===== config.mk =====
export PLATFORM = asap7
export DESIGN_NAME = maxnet_input_loader
export DESIGN_NICKNAME = d
export VERILOG_FILES = /design/src/rtl/maxnet_input_loader.sv
export SDC_FILE = /design/constraint.sdc
export NUM_CORES = 1
export LEC_CHECK = 0
export ABC_AREA = 1
export CORE_MARGIN = 1
export CORE_UTILIZATION = 26
export CORNER = BC
export CTS_BUF_LIST = BUFx8_ASAP7_75t_R
export CTS_CLUSTER_SIZE = 14
export DETAILED_ROUTE_END_ITERATION = 12
export DONT_BUFFER_PORTS = 1
export GPL_TIMING_DRIVEN = 0
export SYNTH_ARGS = -nofsm -noshare
export SYNTH_HDL_FRONTEND = slang
export SYNTH_SLANG_ARGS = --single-unit

===== constraint.sdc =====
# times in ps, capacitances in fF
create_clock -name clk -period 690 [get_ports clk]
set_clock_uncertainty 20 [all_clocks]
set_input_delay 103.5 -clock clk [delete_from_list [all_inputs] [get_ports clk]]
set_output_delay 103.5 -clock clk [all_outputs]
set_load 1 [all_outputs]

===== src/rtl/maxnet_input_loader.sv =====
// Streams a Maxnet frame (N activations then N*N weights) into flat buses, pulses start,
// waits for the datapath to converge (or time out) and holds the result until accepted.

module maxnet_word_reg #(
  parameter int DATA_W = 32
) (
  input  logic              clk,
  input  logic              rst,
  input  logic              we,
  input  logic [DATA_W-1:0] d,
  output logic [DATA_W-1:0] q
);
  always_ff @(posedge clk) begin
    if (!rst)    q <= '0;
    else if (we) q <= d;
  end
endmodule

module maxnet_input_loader #(
  parameter int DATA_W  = 32,
  parameter int N       = 4,
  parameter int SETTLE  = 2,
  parameter int TIMEOUT = 256
) (
  input  logic                  clk,
  input  logic                  rst,
  input  logic                  in_valid,
  input  logic [DATA_W-1:0]     in_data,
  output logic                  in_ready,
  output logic [N*DATA_W-1:0]   x_flat,
  output logic [N*N*DATA_W-1:0] w_flat,
  output logic                  start,
  output logic                  busy,
  input  logic                  is_finished,
  input  logic [DATA_W-1:0]     res,
  output logic                  result_valid,
  output logic [DATA_W-1:0]     result_data,
  output logic                  result_err,
  output logic [15:0]           result_cycles,
  input  logic                  result_ready
);
  localparam int FRAME = N + N*N;
  localparam int CW    = (FRAME > 1) ? $clog2(FRAME) : 1;

  typedef enum logic [1:0] {ST_LOAD, ST_START, ST_WAIT, ST_HOLD} state_t;

  typedef struct packed {
    logic [DATA_W-1:0] data;
    logic              err;
    logic [15:0]       cycles;
  } result_t;

  state_t      state, state_nxt;
  logic [CW-1:0] cnt, cnt_nxt;
  logic [15:0] wait_cnt, wait_cnt_nxt;
  result_t     rslt, rslt_nxt;
  logic        start_q;
  logic        xfer;

  logic [FRAME-1:0]             slot_we;
  logic [FRAME-1:0][DATA_W-1:0] image;

  assign in_ready = (state == ST_LOAD) & rst;
  assign xfer     = in_valid & in_ready;

  // One register per frame slot; word c of the frame lands in slot c.
  for (genvar i = 0; i < FRAME; i++) begin : g_slot
    assign slot_we[i] = xfer & (cnt == CW'(i));
    maxnet_word_reg #(.DATA_W(DATA_W)) u_slot (
      .clk (clk),
      .rst (rst),
      .we  (slot_we[i]),
      .d   (in_data),
      .q   (image[i])
    );
  end

  assign x_flat = image[N-1:0];
  assign w_flat = image[FRAME-1:N];

  always_comb begin
    state_nxt    = state;
    cnt_nxt      = cnt;
    wait_cnt_nxt = wait_cnt;
    rslt_nxt     = rslt;
    case (state)
      ST_LOAD: begin
        if (xfer) begin
          if (cnt == CW'(FRAME-1)) begin
            cnt_nxt   = '0;
            state_nxt = ST_START;
          end else begin
            cnt_nxt = cnt + CW'(1);
          end
        end
      end
      ST_START: begin
        wait_cnt_nxt = '0;
        state_nxt    = ST_WAIT;
      end
      ST_WAIT: begin
        // A finish seen on the last permitted cycle still counts as a success.
        if ((wait_cnt >= 16'(SETTLE)) && is_finished) begin
          rslt_nxt  = '{data: res, err: 1'b0, cycles: wait_cnt};
          state_nxt = ST_HOLD;
        end else if (wait_cnt == 16'(TIMEOUT-1)) begin
          rslt_nxt  = '{data: '0, err: 1'b1, cycles: 16'(TIMEOUT-1)};
          state_nxt = ST_HOLD;
        end else begin
          wait_cnt_nxt = wait_cnt + 16'd1;
        end
      end
      ST_HOLD: begin
        if (result_ready) state_nxt = ST_LOAD;
      end
      default: state_nxt = ST_LOAD;
    endcase
  end

  always_ff @(posedge clk) begin
    if (!rst) begin
      state    <= ST_LOAD;
      cnt      <= '0;
      wait_cnt <= '0;
      rslt     <= '0;
      start_q  <= 1'b0;
    end else begin
      state    <= state_nxt;
      cnt      <= cnt_nxt;
      wait_cnt <= wait_cnt_nxt;
      rslt     <= rslt_nxt;
      start_q  <= (state_nxt == ST_START);
    end
  end

  assign start         = start_q;
  assign busy          = (state == ST_START) || (state == ST_WAIT);
  assign result_valid  = (state == ST_HOLD);
  assign result_data   = rslt.data;
  assign result_err    = rslt.err;
  assign result_cycles = rslt.cycles;
endmodule

==> results.ini, run 1 <==
[run_status]
outcome = finished, final reports clean

[timing]
relSlewSlack = 0.7026
finalCriticalPeriod_ps = 332.2
slew_violations = 0
setup_violations = 0
tns_ps = 0
tightest_slew_ps = 95.17
rsz0062_at_grt = no
min_period_over_period = 0.4815
fmaxAchievable_mhz = 3010
hold_violations = 0
timing.final.ws_setup_ps = 357.8

[global_routing]
grt_first_pass_wirelength_mm = 20.44
grt_pass1_vias = 26040
grt_max_degree = 13
grt_util_all_layers = 0.09905
gr-total-overflow = 0

[die]
chipWidth_um = 42.65
die_height_um = 42.65
placeableCoreArea_um2 = 1645
die_area_um2 = 1819
std_cell_rows = 150
ios = 762
start_util = 0.2613

[synth]
synth_top_area_frac = 0.4838
ys_types = 31
synth.area.top_cells = DFFHQNx1 48%, AOI21x1 15%, OA21x2 12%, INVx1 7.7%, BUFx2 2.2%
postSynthCellCount = 3236
yosysTopAreaCell = DFFHQNx1
synthesis.area_um2 = 429.7
syn_nets = 3305
ys_warn_count = 1
avgSynthCellArea_um2 = 0.1328
ys_ff_latch = 713
ys_seq_area_frac = 0.4838

[worst_hold_path]
worstHoldStart = res[20]
hold_depth = 2
min_to = result_data[20]$_SDFFE_PN0P_
hp-class = in -> reg

[pwr]
powerDensity_nw_per_um2 = 6526
p_leak_nw = 289.5
vdd_drop_max_v = 0.001544

[final_layout]
nFillCells = 7296
mostFrequentLayoutCell = INVx1
layout-drive-gt1-share = 0.3014
multi_input_area_um2 = 167.5
syn_to_final_growth_pct = 7.865
diodes = 0
register_area_um2 = 207.9
layout_common_cells = 777 x INVx1, 713 x DFFHQNx1, 568 x AOI21x1
finalNetCount = 3423

[placed_design]
place_ws_ps = 333.2
gp_congestion = 0.5834
dp_hpwl_mm = 11.76
numPortBuffers = 0

[cts]
cts_tree = built
h-tree-depth = 3
cts_resized = 0
clk_latency_ps = 75
clk_pin_slew_ps = 12
clock-sinks = 713
cts_buffer_depth = 3
cts_buffers = 88
clockRootBuffer = BUFx8

[route]
wire_per_inst_um = 4.100
drcViolationCount = 0
route.m3.wl_mm = 6.815
vias_per_cell = 7.857
wl_m2_mm = 5.675
vias = 29760
first_pass_iters = 4
drt-total-wl_mm = 15.53
drtAntennaViolNets = 0
wl_m4_mm = 2.453
drt_iter0_drc = 523

[critical_path]
timing.rr.end = g_slot[3].u_slot.q[26]$_SDFFE_PN0P_
cpPeakStageDelay_ps = 48
crit_top_cell = INVx1
reg2reg_depth = 7
critPathMaxFanout = 5
r2r-start = state[1]$_SDFF_PN0_
critical_path_class = reg -> out
arrival_ps = 209
cp-end-kind = output pin
worst_path_max_delay_cell = DFFHQNx1
cp_cell_sequence = INVx1 > NOR2x1 > INVx1 > AND2x2 > INVx1
start_kind = register
critPathBufInv = 3
required_ps = 567
r2r_slack_ps = 418
cp_top_family = flip-flops

[job]
max_cap_violations = 0

-- layout make-up --
class | count | share of cell area
multi-input cells | 1516 | 0.3613
flip-flops and latches | 713 | 0.4486
clock inverters | 45 | 0.006354
plain buffers | 252 | 0.04580
inverters | 755 | 0.07137
clock buffers | 102 | 0.03850
repair buffers | 28 | 0.004404
well taps | 376 | 0.02366
-- stage by stage --
step | hold WS, ps | cell area [um^2] | cells | power, mW | utilization
global placement | 14.31 | 440.7 | 3612 | 1.767 | 0.2679
floorplan | 13.44 | 429.7 | 3236 | 1.734 | -
finish | 10.61 | 463.5 | 3787 | 3.025 | 0.2818
CTS | 0.02380 | 463.5 | 3787 | 3.041 | 0.2818
detailed placement | 14.41 | 440.7 | 3612 | 1.767 | 0.2679
global route | 0.9253 | 463.5 | 3787 | 3.097 | 0.2818
-- how the worst max path moves through the flow --
stage | from | to | cells past startpoint
6_report | state[0]$_SDFF_PN0_ | busy | 5
5_1_grt | state[0]$_SDFF_PN0_ | busy | 5
4_1_cts | state[0]$_SDFF_PN0_ | busy | 5
3_5_place_dp | rst | g_slot[4].u_slot.q[13]$_SDFFE_PN0P_ | 8
3_3_place_gp | rst | g_slot[4].u_slot.q[11]$_SDFFE_PN0P_ | 8
2_1_floorplan | rst | g_slot[12].u_slot.q[12]$_SDFFE_PN0P_ | 8
-- where the power goes --
part	switching [mW]	internal, mW
registers	0.00760	1.57
clock network	0.616	0.687
logic	0.102	0.0381
total	0.725	2.30
-- what timing repair did --
| action | 4_1_cts | 5_1_grt |
|---|---|---|
| hold buffers | 28 | 0 |
| setup buffers | 0 | 0 |
| hold endpoints to repair | 45 | 0 |
-- Yosys cell counts, drive strengths merged --
library cell / n
AOI221: 8
NOR3: 2
NAND3: 2
OA211: 66
AOI211: 1
AOI21: 568
OR4: 1
NAND2: 116
OA21: 516
INV: 755
AND3: 12
NOR2: 78
DFFHQN: 713
AOI22: 40
AO21: 4
OAI22: 32
BUF: 252
AND4: 2
AND2: 11
XOR2: 5
OAI21: 52
-- routing by layer --
metal  global-route usage  part of all wire  vias to the layer above
M7                      0           0.00064                        -
M6                      0           0.00026                        6
M5                0.02163             0.037                       20
M4                0.06830              0.16                      534
M3                 0.1856              0.44                     2237
M2                 0.2127              0.37                    16500
M1                      -                 -                    10460
-- worst register-to-register path, stage delays in order, from the launching register on --
cell and delay [ps]:
DFFHQNx1 52, NAND2x1 25, NOR2x2 17, AND3x1 25, NAND2x1 46, BUFx2 48
NAND2x1 12, OA211x2 26
-- kinds of logic (layout without fill, tap and decap cells) --
kind of cell / count (synthesis) / count (layout) / share of synthesized area
AO/OA/AOI/OAI: 1287 / 1287 / 0.3382
buffers and inverters: 1007 / 1182 / 0.1264
flip-flops: 713 / 713 / 0.4838
AND/OR/NAND/NOR: 224 / 224 / 0.04967
XOR/XNOR: 5 / 5 / 0.001866
-- registers in the layout (all words and copies together), names as in the netlist --
| signal | count |
|---|---|
| g_slot.u_slot.q | 640 |
| start | 1 |
| cnt | 5 |
| result_cycles | 16 |
| result_data | 32 |
| wait_cnt | 16 |
| result_err | 1 |
| state | 2 |
No activity file was read; power rests on OpenSTA's default activity.
==> run 2: changes to the inputs <==
==> constraint.sdc (replaced) <==
# times in ps, capacitances in fF
create_clock -name clk -period 279 [get_ports clk]
set_clock_uncertainty 20 [all_clocks]
set_input_delay 41.85 -clock clk [delete_from_list [all_inputs] [get_ports clk]]
set_output_delay 41.85 -clock clk [all_outputs]
set_load 1 [all_outputs]
==> results.ini, run 2 (synthesized netlist as in run 1, its figures left out) <==
[run_status]
outcome = finished, final reports clean

[placed_design]
gp_congestion = 0.5834  ; unchanged
numPortBuffers = 0  ; unchanged
place_area_um2 = 440.7  ; unchanged
place_ws_ps = -16.17  ; -349.3 ps
dp_hpwl_mm = 11.76  ; unchanged
placedCellCount = 3612  ; unchanged

[pwr]
p_switching_mw = 1.874  ; +160%
p_sw_frac = 0.2458  ; +0.006011
power_mw = 7.627  ; +150%
powerDensity_nw_per_um2 = 15680  ; +140%
seqPwrFrac = 0.513  ; -0.010
clkPwrFrac = 0.424  ; -0.007
p_leak_nw = 305.0  ; +5.3%
vdd_drop_max_v = 0.003860  ; +150%
internal_power_mw = 5.752  ; +150%
combPwrFrac = 0.064  ; +0.018

[route]
drt-total-wl_mm = 16.51  ; +6.3%
vias = 31510  ; +5.9%
drcViolationCount = 0  ; unchanged
drt_iter0_drc = 533  ; +1.9%
first_pass_iters = 4  ; unchanged
wire_per_inst_um = 4.027  ; -1.8%
drtAntennaViolNets = 0  ; unchanged
vias_per_cell = 7.686  ; -2.2%

[die]
std_cell_rows = 150  ; unchanged
die_height_um = 42.65  ; unchanged
chipWidth_um = 42.65  ; unchanged
start_util = 0.2613  ; unchanged
placeableCoreArea_um2 = 1645  ; unchanged
ios = 762  ; unchanged
die_area_um2 = 1819  ; unchanged

[timing]
hold_violations = 0  ; unchanged
finalCriticalPeriod_ps = 270.2
holdWs_ps = 10.10  ; -0.5075 ps
tightest_slew_ps = 92.23  ; -2.946 ps
min_period_over_period = 0.9685
slew_violations = 0  ; unchanged
fmaxAchievable_mhz = 3701
rsz0062_at_grt = no
relSlewSlack = 0.7118  ; +0.009205
setup_violations = 0  ; unchanged
timing.final.ws_setup_ps = 8.778  ; -349.0 ps

[cts]
cts_buffers = 88  ; unchanged
cts_buffer_depth = 3  ; unchanged
clock-sinks = 713  ; unchanged
clockRootBuffer = BUFx8
clk_pin_slew_ps = 12  ; about the same
cts_tree = built
h-tree-depth = 3  ; unchanged
clk_latency_ps = 74  ; about the same

[final_layout]
fin_area_um2 = 486.5  ; +5.0%
mostFrequentLayoutCell = INVx1
fin_cells = 4100  ; +8.3%
layout-drive-gt1-share = 0.3609  ; +0.05952
regMostFlops = g_slot.u_slot.q
diodes = 0  ; unchanged
largest_reg_flops = 640  ; unchanged
finalNetCount = 3736  ; +9.1%
syn_to_final_growth_pct = 13.22
layout_common_cells = 776 x INVx1, 712 x DFFHQNx1, 568 x AOI21x1

[critical_path]
reg2reg_depth = 7  ; unchanged
required_ps = 332  ; -235 ps
arrival_ps = 323  ; +114 ps
critical_path_class = reg -> reg
critPathMaxFanout = 10  ; +5
cp-end-kind = register
start_kind = register

[global_routing]
gr-total-overflow = 0  ; unchanged
grt_first_pass_wirelength_mm = 21.75  ; +6.4%
grt_util_all_layers = 0.1053  ; +0.006266
grt_pass1_vias = 27900  ; +7.2%
grt_max_degree = 13  ; unchanged

[worst_hold_path]
hp-class = in -> reg
hold_depth = 4  ; +2

[job]
max_cap_violations = 0  ; unchanged

run 2: worst paths after layout:
kind / start / endpoint / slack, ps
worst min-delay path: in_valid / cnt[3]$_SDFFE_PN0P_ / 10
worst max-delay path: state[1]$_SDFF_PN0_ / g_slot[3].u_slot.q[26]$_SDFFE_PN0P_ / 9
worst min register to register: g_slot[19].u_slot.q[25]$_SDFFE_PN0P_ / g_slot[19].u_slot.q[25]$_SDFFE_PN0P_ / 15
worst max register to register: state[1]$_SDFF_PN0_ / g_slot[3].u_slot.q[26]$_SDFFE_PN0P_ / 9
run 2: layout make-up:
class	count	area, um^2
buffer	252	21.23
clock buffer	102	17.85
clock inverter	45	2.945
fill	7228	1158
inverter	755	33.10
multi-input combinational	1516	167.5
sequential	713	207.9
tap	376	10.96
timing repair buffer	341	24.96
run 2: layer usage:
layer	global-route usage	wire, um	vias up	share of wire
M7	0	4	-	0.00024
M6	0	3	4	0.00018
M5	0.02344	618	14	0.037
M4	0.07030	2602	566	0.16
M3	0.2062	7528	2440	0.46
M2	0.2172	5752	17410	0.35
M1	-	-	11080	-
run 2: what timing repair did:
item,CTS,global route
hold buffers,338,0
pin swaps,0,1
setup buffers,0,3
endpoints found under the hold margin,707,0
gates resized for setup,1,2
setup endpoints to repair,1,42
run 2: power groups by stage:
stage	Sequential (mW)	Clock [mW]	Combinational (mW)
after CTS	3.91	3.25	0.490
final	3.91	3.23	0.485
after global placement	4.03	0	0.338
after detailed placement	4.03	0	0.339
after floorplan	4.03	0	0.259
after global routing	3.91	3.38	0.509
run 2: critical path: stages (launching register included):
cell      delay [ps]
DFFHQNx2          54
NAND2x1           23
NOR2x2            16
AND3x1            25
NAND2x1           44
BUFx2             40
NAND2x1            9
OA211x2           26
run 2: through the flow:
| step | setup TNS, ps | utilization |
|---|---|---|
| 3_3_place_gp | -1458 | 0.2679 |
| 2_1_floorplan | 0 | - |
| 5_1_grt | 0 | 0.2958 |
| 3_5_place_dp | -1491 | 0.2679 |
| 4_1_cts | 0 | 0.2956 |
| 6_report | 0 | 0.2958 |
